## config.mk

```make
export PLATFORM = ihp-sg13g2
export DESIGN_NAME = match_collector
export DESIGN_NICKNAME = d
export VERILOG_FILES = /design/src/rtl/match_collector.sv
export SDC_FILE = /design/constraint.sdc
export NUM_CORES = 1
export LEC_CHECK = 0
export BUFFER_PORTS_ARGS = -buffer_cell sg13g2_buf_2
export CELL_PAD_IN_SITES_DETAIL_PLACEMENT = 0
export CELL_PAD_IN_SITES_GLOBAL_PLACEMENT = 1
export CORE_UTILIZATION = 48
export CTS_CLUSTER_DIAMETER = 50
export DETAILED_ROUTE_END_ITERATION = 10
export MAX_ROUTING_LAYER = Metal4
export PLACE_DENSITY = 0.88
export SYNTH_ARGS = -nofsm -noshare
export SYNTH_HDL_FRONTEND = slang
export SYNTH_SLANG_ARGS = --single-unit
```

## constraint.sdc

```tcl
create_clock -name i_clock -period 2.6 [get_ports i_clock]
set_input_delay 0.26 -clock i_clock [delete_from_list [all_inputs] [get_ports i_clock]]
set_output_delay 0.26 -clock i_clock [all_outputs]
set_load 0.01 [all_outputs]
```

## src/rtl/match_collector.sv

```systemverilog
// ---------------------------------------------------------------------------
// match_collector
//
// Back end of the CORDIC string-matching array. A start request opens a run:
// the block waits SETTLE clock edges for the rotation pipelines to converge,
// snapshots the per-index match flags, and then streams the legal match
// positions out lowest-first on a valid/ready channel. A total match count
// is published at capture time, and a one-cycle done pulse closes the run.
//
// Parameters
//   N       text length in bits (width of i_flag)
//   M       pattern length; only indices 0..N-M can be real matches
//   SETTLE  clock edges from start acceptance to flag capture (>= 1)
//   IDX_W   index width (>= clog2(N))
//
// Ports
//   i_clock        single clock, rising edge
//   i_reset        synchronous, active-low reset
//   i_start        begin a run (accepted only while idle)
//   i_flag         match vector, i_flag[i] = pattern matches at text index i
//   o_busy         high whenever a run is in progress (including done cycle)
//   o_idx_valid    o_idx_data holds a match index
//   i_idx_ready    consumer accepts the index when valid & ready
//   o_idx_data     matched text index
//   o_match_count  number of legal matches captured in current/last run
//   o_done         one-cycle pulse marking the end of a run
// ---------------------------------------------------------------------------
module match_collector #(
    parameter int N      = 16,
    parameter int M      = 4,
    parameter int SETTLE = 32,
    parameter int IDX_W  = 4
) (
    input  logic             i_clock,
    input  logic             i_reset,
    input  logic             i_start,
    input  logic [0:N-1]     i_flag,
    output logic             o_busy,
    output logic             o_idx_valid,
    input  logic             i_idx_ready,
    output logic [IDX_W-1:0] o_idx_data,
    output logic [IDX_W:0]   o_match_count,
    output logic             o_done
);

    // Settle counter only has to reach SETTLE-1.
    localparam int CNT_W    = (SETTLE > 1) ? $clog2(SETTLE) : 1;
    localparam int CW       = IDX_W + 1;
    localparam int LAST_IDX = N - M;
    localparam logic [CNT_W-1:0] CNT_LAST = CNT_W'(SETTLE - 1);

    localparam logic [1:0] S_IDLE   = 2'd0;
    localparam logic [1:0] S_SETTLE = 2'd1;
    localparam logic [1:0] S_EMIT   = 2'd2;
    localparam logic [1:0] S_DONE   = 2'd3;

    logic [1:0]       r_state;
    logic [CNT_W-1:0] r_cnt;
    logic [N-1:0]     r_pend;       // bit i = index i still to be emitted
    logic [IDX_W:0]   r_match_count;

    logic [N-1:0]     w_legal_flag;
    logic [CW-1:0]    w_pop;
    logic [IDX_W-1:0] w_low_idx;
    logic [N-1:0]     w_low_oh;
    logic [N-1:0]     w_pend_next;
    logic             w_valid;
    logic             w_hs;

    // Indices past N-M would need text bits beyond the end of the string;
    // whatever the array reports there is not a match.
    for (genvar gi = 0; gi < N; gi++) begin : g_mask
        if (gi <= LAST_IDX) begin : g_legal
            assign w_legal_flag[gi] = i_flag[gi];
        end else begin : g_tail
            assign w_legal_flag[gi] = 1'b0;
        end
    end

    always_comb begin
        w_pop = '0;
        for (int i = 0; i < N; i++) begin
            w_pop = w_pop + CW'(w_legal_flag[i]);
        end
    end

    // Lowest set bit of the pending vector: scan downwards so the last hit
    // written is the lowest index.
    always_comb begin
        w_low_idx = '0;
        w_low_oh  = '0;
        for (int i = N - 1; i >= 0; i--) begin
            if (r_pend[i]) begin
                w_low_idx   = IDX_W'(i);
                w_low_oh    = '0;
                w_low_oh[i] = 1'b1;
            end
        end
    end

    assign w_valid     = (r_state == S_EMIT) && (r_pend != '0);
    assign w_hs        = w_valid && i_idx_ready;
    assign w_pend_next = r_pend & ~w_low_oh;

    always_ff @(posedge i_clock) begin
        if (!i_reset) begin
            r_state       <= S_IDLE;
            r_cnt         <= '0;
            r_pend        <= '0;
            r_match_count <= '0;
        end else begin
            case (r_state)
                S_IDLE: begin
                    if (i_start) begin
                        r_cnt         <= '0;
                        r_match_count <= '0;
                        r_state       <= S_SETTLE;
                    end
                end
                S_SETTLE: begin
                    if (r_cnt == CNT_LAST) begin
                        r_pend        <= w_legal_flag;
                        r_match_count <= w_pop;
                        r_cnt         <= '0;
                        r_state       <= S_EMIT;
                    end else begin
                        r_cnt <= r_cnt + 1'b1;
                    end
                end
                S_EMIT: begin
                    if (r_pend == '0) begin
                        r_state <= S_DONE;
                    end else if (w_hs) begin
                        r_pend <= w_pend_next;
                        if (w_pend_next == '0) r_state <= S_DONE;
                    end
                end
                S_DONE: begin
                    r_state <= S_IDLE;
                end
                default: r_state <= S_IDLE;
            endcase
        end
    end

    assign o_busy        = (r_state != S_IDLE);
    assign o_idx_valid   = w_valid;
    assign o_idx_data    = w_valid ? w_low_idx : '0;
    assign o_match_count = r_match_count;
    assign o_done        = (r_state == S_DONE);

endmodule

```

==> results.md, run 1 <==
- Status: completed
- PwrDens: 202 nW/um^2
- Root buf cell: buf_4
- CTS Buffer Depth: 2
- Mean Syn Cell Area: 13.0 sq um
- Layout cell share with drive strength beyond 1: 10.2%
- Post-route setup slack: 0.681 ns
- Post-DRT Antenna Nets: 0
- Crit path DAT: roughly 2.0 ns
- Pre-Repair DR Iteration Count: 4
- Layout Skew: 0.00628 ns
- Tap Count: 0
- Die Width: ~120 um
- Final instance area: 4290 sq um
- Max VDD drop: 5.37 mV
- Dpl ws: 0.515 ns
- Yosys reg bits: 27
- Rel. slew slack: 88.2%
- HP Class: input port to flop
- YS warnings: 1
- Critical Path Start Type: flop
- Total wire length: between 7000 and 8000 um
- Die extent in y: about 120 um
- GRT overflow: 0
- Seq/Total Area, Yosys: 34.9%
- Worst EP required: 2.67 ns
- Vias in the first global route: around 2000
- Site Rows: 23
- Final Hold Fails: 0
- PortBufs: 27
- Hold-fix buffers, CTS: 0
- RSZ-0062 raised after global routing: no
- Final core occ: between 50% and 60%
- Starting Density: 49.4%
- P&R area growth vs syn: 13.1%
- Gr usage total: a little under a tenth
- CP most frequent cell: a21o_1
- Setup violators final: 0
- Post-CTS Resized: 0
- Die ar.: 15400 sq um
- Worst-path clk slew: 0.05 ns
- Pins over their fanout limit: 0
- Cell count after synthesis: 293
- Final #Nets: 374
- Global-route wire length before repair: 11700 um
- Critical setup path kind: flop to flop
- I/O pin cnt: 32
- Fill cell count: 465
- Vias per std cell: 5.80
- Leak Pwr: 0.224 uW
- DP HPWL: roughly 5700 um
- Distinct cells, synth: 33
- Post-DR wirelength/cell: 20.3 um
- Routability congestion estimate: 0.582
- Post-route DRC: 0
- Initial antenna violation count: 0
- Largest net degree at the start of global routing: 9
- Crit-path max cell delay: 0.28 ns
- Synthesized area: 3800 sq um
- FMAX: approximately 520 MHz
- Post-CTS Setup Inserts: 0
- Worst-Skew Late Latency: 0.20 ns
- Max Cap Violations: 0
- Setup slack, reg-to-reg: about 0.68 ns
- Via Count: 2046
- Placed inst area: 4220 sq um
- Core area: 7680 sq um
- Slowest library cell on the worst path: or4_1
- Fin cells: 353
- Crit path max fanout: 8
- # H-tree levels: 2
- Max Slew Vio Count: 0
- Clock sinks: 27
- Crit share post-route: roughly three quarters
- Ys flop type: dfrbpq_1
- Crit path time final: between 1.5 and 2 ns
- Crit end category: flop
- Slew @ Worst Pin: 0.296 ns
- Setup TNS: 0 ns
- Cts bufs inserted: 5
- DR iter-0 viols: between 100 and 150
- Placed insts: ~350
- Inserted Diodes: 0
- CTS tree: built
- Critical-path cell list: or4_1 > nor3_1 > and2_1 > and2_2 > a21o_1 > inv_1 > a21o_1 > buf_1 > o21ai_1 > a22oi_1 > nor2b_1
==> metal layers <==
metal   vias to the layer above  global-route usage, %  routed length, um
Metal1                     1131                      -                  -
Metal2                      894                   17.2               3970
Metal3                       21                   9.86               3120
Metal4                        0                      0                 91
Metal5                        -                      -                  0
==> kinds of logic after synthesis <==
| logic type | synth area share [%] |
|---|---|
| simple gates | 30.7 |
| compound gates | 22.7 |
| buf+inv | 5.55 |
| flops | 34.9 |
| xor+xnor | 5.35 |
| other cells | 0.382 |
| mux | 0.478 |
==> power breakdown <==
| group | switching, uW | internal [uW] | total [uW] |
|---|---|---|---|
| clock network | 88.5 | 72.4 | 161 |
| logic | 83.0 | 57.1 | 140 |
| registers | 2.39 | 562 | 564 |
==> final timing paths <==
kind / from / endpoint / cells after the start
setup / recovery: r_pend[1] / r_pend[11] / 11
hold / removal: i_reset / r_pend[15] / 3
setup reg to reg: r_pend[1] / r_pend[11] / 11
hold reg to reg: o_match_count[0] / o_match_count[0] / 2
==> cells in the mapped netlist (2+ instances only) <==
cell	number	area, sq um
nand2b_1	6	54.4
nor2b_1	22	200
and3_1	4	50.8
a21o_1	6	76.2
nand2_1	30	218
nand3_1	9	81.6
xor2_1	5	72.6
inv_1	19	103
nor3_1	13	118
a22oi_1	19	206
dfrbpq_1	27	1320
buf_2	3	27.2
nand4_1	3	32.7
or2_1	2	18.1
o21ai_1	35	318
nor4_1	5	54.4
a221oi_1	3	43.5
xnor2_1	9	131
or4_1	2	29.0
buf_1	7	50.8
and2_1	8	72.6
buf_4	2	29.0
nor2_1	21	152
a21oi_1	24	218
==> cell usage in the layout, fill, tap and decap left out <==
master     n
a22oi_1   19
o21ai_1   35
nor2b_1   22
or4_1      2
nand2_1   30
nand3_1    9
and2_2     1
dfrbpq_1  27
a21o_1     6
or3_1      1
buf_4      5
nand2b_1   6
and3_1     4
or2_1      2
xnor2_1    9
nand4_1    3
and2_1     8
nor2_2     1
tiehi     27
a221oi_1   3
tielo      1
mux2_1     1
a21oi_1   24
nor4_2     1
nor2_1    21
nand3b_1   1
xor2_1     5
buf_1     13
or3_2      1
inv_1     20
nor4_1     5
buf_2     27
nor3_1    13
==> stage by stage <==
step / hold WS [ns] / power, uW
4_1_cts: 0.257 / 875
2_1_floorplan: 0.277 / 679
3_3_place_gp: 0.274 / 710
3_5_place_dp: 0.281 / 711
5_1_grt: 0.262 / 906
6_report: 0.260 / 865
==> sequential cells by signal (all words and copies together), names as in the netlist <==
| register | flops |
|---|---|
| r_cnt | 5 |
| r_state | 2 |
| r_pend | 16 |
| o_match_count | 4 |
==> critical path: cells and delay by family, from the launching register on <==
family                 cells  cell delay [ns]
and+or+nand+nor            5             0.90
buffers and inverters      2             0.22
AOI/OAI and AO/OA          4             0.44
DFF                        1             0.25
==> layout make-up <==
| class | instances | area, sq um | area share, % |
|---|---|---|---|
| clock buffer | 5 | 72.6 | 1.69 |
| clock inverter | 1 | 5.44 | 0.127 |
| inverter | 19 | 103 | 2.41 |
| multi-input combinational | 233 | 2250 | 52.3 |
| sequential | 27 | 1320 | 30.8 |
| tie | 28 | 203 | 4.73 |
| timing repair buffer | 40 | 339 | 7.90 |
(Power assumes the default switching activity.)
==> run 2, diff against run 1 <==
--- a/config.mk
+++ b/config.mk
@@ -8,11 +8,11 @@
 export BUFFER_PORTS_ARGS = -buffer_cell sg13g2_buf_2
 export CELL_PAD_IN_SITES_DETAIL_PLACEMENT = 0
 export CELL_PAD_IN_SITES_GLOBAL_PLACEMENT = 1
-export CORE_UTILIZATION = 48
+export CORE_UTILIZATION = 45
 export CTS_CLUSTER_DIAMETER = 50
 export DETAILED_ROUTE_END_ITERATION = 10
 export MAX_ROUTING_LAYER = Metal4
-export PLACE_DENSITY = 0.88
+export PLACE_DENSITY = 0.83
 export SYNTH_ARGS = -nofsm -noshare
 export SYNTH_HDL_FRONTEND = slang
 export SYNTH_SLANG_ARGS = --single-unit
==> constraint.sdc (replaced) <==
create_clock -name i_clock -period 2 [get_ports i_clock]
set_input_delay 0.2 -clock i_clock [delete_from_list [all_inputs] [get_ports i_clock]]
set_output_delay 0.2 -clock i_clock [all_outputs]
set_load 0.01 [all_outputs]
==> results.md, run 2 (synthesis results as in run 1) <==
- Root buf cell: buf_4 (unchanged)
- Critical setup path kind: flop to flop (unchanged)
- Worst-path clk slew: 0.05 ns (about the same)
- Fill cell count: 499 (was 465)
- Tot Pwr: 1140 uW (was 865 uW)
- RSZ-0062 raised after global routing: no (unchanged)
- Inserted Diodes: 0 (unchanged)
- Pre-Repair DR Iteration Count: 4 (unchanged)
- HP Class: input port to flop (unchanged)
- Setup violators final: 0 (unchanged)
- Max Slew Vio Count: 0 (unchanged)
- # H-tree levels: 2 (unchanged)
- Global-route wire length before repair: 12200 um (was 11700 um)
- Most common cell after layout, fill and taps aside: o21ai_1 (unchanged)
- DP HPWL: 5980 um (was 5650 um)
- Worst-Skew Late Latency: 0.20 ns (about the same)
- Final #Nets: 381 (was 374)
- DR iter-0 viols: 107 (was 101)
- I/O pin cnt: 32 (unchanged)
- Largest reg by FF count: r_pend (unchanged)
- Slew @ Worst Pin: 0.320 ns (was 0.296 ns)
- PortBufs: 27 (unchanged)
- Max FFs per register: 16 (unchanged)
- Via Count: 2114 (was 2046)
- Post-DRT Antenna Nets: 0 (unchanged)
- Max VDD drop: 5.11 mV (was 5.37 mV)
- Clock sinks: 27 (unchanged)
- Core area: 7930 sq um (was 7680 sq um)
- Setup TNS: 0 ns (unchanged)
- Vias per std cell: 5.87 (was 5.80)
- Crit path DAT: 1.90 ns (was 1.99 ns)
- Layout cell share with drive strength beyond 1: 10.0% (was 10.2%)
- Die Width: 127 um (was 124 um)
- Initial antenna violation count: 0 (unchanged)
- Routability congestion estimate: 0.588 (was 0.582)
- Layout Skew: 0.00486 ns (was 0.00628 ns)
- Crit path time final: 1.83 ns (was 1.92 ns)
- Max Cap Violations: 0 (unchanged)
- PwrDens: 262 nW/um^2 (was 202 nW/um^2)
- R2R cell count: 11 (unchanged)
- Tap Count: 0 (unchanged)
- Post-DR wirelength/cell: 20.4 um (was 20.3 um)
- Hold-fix buffers, CTS: 0 (unchanged)
- CTS Buffer Depth: 2 (unchanged)
- Crit path max fanout: 8 (unchanged)
- Gr usage total: 9.24% (was 9.09%)
- Vias in the first global route: 2117 (was 2047)
- Post-CTS Resized: 0 (unchanged)
- Cts bufs inserted: 5 (unchanged)
- Die extent in y: 127 um (was 124 um)
- Critical Path Start Type: flop (unchanged)
- Total wire length: 7350 um (was 7180 um)
- Cells on Worst Hold Path: 3 (unchanged)
- CTS tree: built (unchanged)
- Largest net degree at the start of global routing: 9 (unchanged)
- Status: completed (unchanged)
- Worst EP required: 2.07 ns (was 2.67 ns)
- GRT overflow: 0 (unchanged)
- Leak Pwr: 0.234 uW (was 0.224 uW)
- Post-route DRC: 0 (unchanged)
- Crit end category: flop (unchanged)
- Final Hold Fails: 0 (unchanged)
- P&R area growth vs syn: 14.5% (was 13.1%)
- FMAX: 546 MHz (was 521 MHz)
- Die ar.: 16100 sq um (was 15400 sq um)
- Post-CTS Setup Inserts: 0 (unchanged)
- Starting Density: 47.9% (was 49.4%)
- Pins over their fanout limit: 0 (unchanged)
- Site Rows: 23 (unchanged)
- Rel. slew slack: 87.2% (was 88.2%)
- Crit share post-route: 91.5% (was 73.8%)
- Commonest non-fill, non-tap cells in the layout: 35 x o21ai_1, 30 x nand2_1, 27 x buf_2, 27 x dfrbpq_1, 27 x tiehi (unchanged)
- Final core occ: 54.8% (was 55.9%)
[run 2: cell count changes in the layout (fill, tap and decap cells not counted)]
| cell | previous run | this run |
|---|---|---|
| buf_1 | 13 | 20 |
[run 2: critical path: stages, from the launching register on]
cell and delay [ns]:
dfrbpq_1 0.22, or4_1 0.27, nor3_1 0.13, and2_1 0.16
and2_2 0.15, a21o_1 0.15, inv_1 0.08, a21o_1 0.17
buf_1 0.16, o21ai_1 0.07, a22oi_1 0.08, nor2b_1 0.07
[run 2: path summary, 6_finish.rpt]
path	start	endpoint	slack, ns
setup / recovery	r_pend[0]	r_pend[3]	0.17
hold / removal	i_reset	r_state[0]	0.21
setup reg to reg	r_pend[0]	r_pend[3]	0.17
hold reg to reg	o_match_count[0]	o_match_count[0]	0.30
[run 2: routing by layer]
layer / routed length (um) / track usage (%)
Metal4: 164 / 0.0591
Metal5: 0 / -
Metal2: 3970 / 16.8
Metal3: 3220 / 10.4
[run 2: final cells by class]
type	instances	area, sq um	area share, %
Multi-Input combinational cell	233	2250	51.7
Sequential cell	27	1320	30.4
Timing Repair Buffer	47	390	8.98
Tie cell	28	203	4.68
Inverter	19	103	2.38
Clock buffer	5	72.6	1.67
Clock inverter	1	5.44	0.125
[run 2: metrics by stage]
stage / area [sq um] / hold slack, ns / std cells / setup WS [ns]
6_report: 4350 / 0.206 / 360 / 0.170
5_1_grt: 4350 / 0.215 / 360 / 0.00673
4_1_cts: 4350 / 0.203 / 360 / 0.183
3_5_place_dp: 4270 / 0.290 / 354 / 0.0921
3_3_place_gp: 4270 / 0.275 / 354 / 0.144
2_1_floorplan: 3980 / 0.277 / 319 / 0.299
[run 2: report_power, final]
part	switching, uW	total [uW]	internal [uW]
combinational	115	196	80.7
sequential	2.68	733	731
clock	114	208	94.1
total	231	1140	905
==> run 3, diff against run 2 <==
--- a/config.mk
+++ b/config.mk
@@ -8,6 +8,7 @@
 export BUFFER_PORTS_ARGS = -buffer_cell sg13g2_buf_2
 export CELL_PAD_IN_SITES_DETAIL_PLACEMENT = 0
 export CELL_PAD_IN_SITES_GLOBAL_PLACEMENT = 1
+export CORE_ASPECT_RATIO = 0.8
 export CORE_UTILIZATION = 45
 export CTS_CLUSTER_DIAMETER = 50
 export DETAILED_ROUTE_END_ITERATION = 10
==> results.md, run 3 (synthesis results as in run 1) <==
- Max FFs per register: 16 (unchanged)
- PwrDens: 263 nW/um^2 (was 262 nW/um^2)
- Cts bufs inserted: 5 (unchanged)
- Routability congestion estimate: 0.599 (was 0.588)
- P&R area growth vs syn: 14.1% (was 14.5%)
- Switching portion of total power: 20.4% (was 20.3%)
- Post-CTS Setup Inserts: 0 (unchanged)
- DP HPWL: 5920 um (was 5980 um)
- Cell Int Power: 905 uW (about the same)
- Die ar.: 16100 sq um (about the same)
- Setup TNS: 0 ns (unchanged)
- Rel. slew slack: 87.7% (was 87.2%)
- Pins over their fanout limit: 0 (unchanged)
- Post-route setup slack: 0.189 ns (was 0.170 ns)
- Reg power frac: 64.4% (was 64.5%)
- Global-route wire length before repair: 12200 um (about the same)
- Dpl ws: 0.0577 ns (was 0.0921 ns)
- Max VDD drop: 3.94 mV (was 5.11 mV)
- Clock power share: 18.5% (was 18.3%)
- Setup slack, reg-to-reg: 0.19 ns (was 0.17 ns)
- Hold-fix buffers, CTS: 0 (unchanged)
- R2R cell count: 11 (unchanged)
- Fill cell count: 511 (was 499)
- Core area: 8120 sq um (was 7930 sq um)
- Gr usage total: 9.03% (was 9.24%)
- Final #Nets: 378 (was 381)
- HP Class: input port to flop (unchanged)
- Footprint of the multi-input gates: 2250 sq um (unchanged)
- Starting Density: 46.8% (was 47.9%)
- Vias in the first global route: 2161 (was 2117)
- Worst EP required: 2.08 ns (was 2.07 ns)
- Pre-Repair DR Iteration Count: 4 (unchanged)
- GRT overflow: 0 (unchanged)
- Largest reg by FF count: r_pend (unchanged)
- Crit end category: flop (unchanged)
- Total wire length: 7340 um (was 7350 um)
- Largest net degree at the start of global routing: 9 (unchanged)
- Max Slew Vio Count: 0 (unchanged)
- Post-DR wirelength/cell: 20.6 um (was 20.4 um)
- Worst-Skew Late Latency: 0.20 ns (about the same)
- Layout Skew: 0.00746 ns (was 0.00486 ns)
- Slew @ Worst Pin: 0.309 ns (was 0.320 ns)
- Storage cell area: 1320 sq um (unchanged)
- Status: completed (unchanged)
- Layout cell share with drive strength beyond 1: 10.4% (was 10.0%)
- Cells on Worst Hold Path: 3 (unchanged)
- RSZ-0062 raised after global routing: no (unchanged)
- FMAX: 552 MHz (was 546 MHz)
- NetSw: 232 uW (was 231 uW)
- I/O pin cnt: 32 (unchanged)
- Commonest non-fill, non-tap cells in the layout: 35 x o21ai_1, 30 x nand2_1, 27 x buf_2, 27 x dfrbpq_1, 27 x tiehi (unchanged)
- Hold path endpoint: r_pend[14] (was r_state[0])
- R2r endpoint: r_pend[8] (was r_pend[3])
- Clock sinks: 27 (unchanged)
- DR iter-0 viols: 79 (was 107)
- CTS tree: built (unchanged)
- CTS Buffer Depth: 2 (unchanged)
- Post-route DRC: 0 (unchanged)
- Critical setup path kind: flop to flop (unchanged)
- Crit share post-route: 90.6% (was 91.5%)
- Leak Pwr: 0.246 uW (was 0.234 uW)
- Setup violators final: 0 (unchanged)
- Site Rows: 21 (was 23)
- Post-DRT Antenna Nets: 0 (unchanged)
- Worst-path clk slew: 0.05 ns (about the same)
- Die Width: 138 um (was 127 um)
- Tap Count: 0 (unchanged)
- Inserted Diodes: 0 (unchanged)
- Vias per std cell: 5.94 (was 5.87)
- Most common cell after layout, fill and taps aside: o21ai_1 (unchanged)
- Die extent in y: 117 um (was 127 um)
- Root buf cell: buf_4 (unchanged)
- Post-CTS Resized: 0 (unchanged)
- Crit path max fanout: 8 (unchanged)
- PortBufs: 27 (unchanged)
- Max Cap Violations: 0 (unchanged)
- CP startpoint: r_pend[1] (was r_pend[0])
- Crit path DAT: 1.89 ns (was 1.90 ns)
- Initial antenna violation count: 0 (unchanged)
- Via Count: 2122 (was 2114)
- RR Startpoint: r_pend[1] (was r_pend[0])
- # H-tree levels: 2 (unchanged)
- Hold Path Origin: i_reset (unchanged)
- Final Hold Fails: 0 (unchanged)
- Gate power share: 17.0% (was 17.2%)
- Critical Path Start Type: flop (unchanged)
- Crit path time final: 1.81 ns (was 1.83 ns)
run 3: layer usage:
layer / vias up / GRT usage (%) / wire [um]
Metal1: 1144 / - / -
Metal2: 938 / 14.6 / 3430
Metal5: - / - / 0
Metal3: 40 / 11.6 / 3750
Metal4: 0 / 0 / 162
run 3: layout make-up:
type / count / share of cell area (%)
clock buffer: 5 / 1.68
clock inverter: 1 / 0.126
inverter: 19 / 2.39
multi-input combinational: 233 / 51.9
sequential: 27 / 30.5
tie: 28 / 4.69
timing repair buffer: 44 / 8.67
run 3: through the flow:
stage | cell area (sq um) | util, % | total power, uW | hold WS (ns) | instances
after detailed placement | 4250 | 52.4 | 935 | 0.283 | 351
final | 4330 | 53.4 | 1140 | 0.180 | 357
after CTS | 4330 | 53.4 | 1150 | 0.169 | 357
after global routing | 4330 | 53.4 | 1190 | 0.165 | 357
after floorplan | 3980 | - | 882 | 0.277 | 319
after global placement | 4250 | 52.4 | 932 | 0.274 | 351
run 3: critical path: stages, from the launching register on:
cell,delay [ns]
dfrbpq_1,0.25
or4_1,0.28
nor3_1,0.12
and2_1,0.16
and2_2,0.15
a21o_1,0.16
inv_1,0.08
a21o_1,0.14
buf_1,0.14
o21ai_1,0.07
a22oi_1,0.08
nor2b_1,0.06
run 3: worst max path at each step:
stage                             to  cells past startpoint  slack, ns
finish                     r_pend[8]                     11       0.19
CTS                        r_pend[8]                     11       0.20
global placement    o_match_count[2]                     10       0.11
floorplan           o_match_count[2]                      9       0.30
global route              r_pend[12]                     11       0.06
detailed placement  o_match_count[2]                     10       0.06
run 3: power by group through the flow:
stage | sequential, uW | combinational [uW] | clock, uW
after floorplan | 743 | 140 | 0
after global placement | 744 | 188 | 0
after detailed placement | 744 | 191 | 0
after CTS | 732 | 192 | 222
after global routing | 732 | 218 | 239
final | 733 | 194 | 211
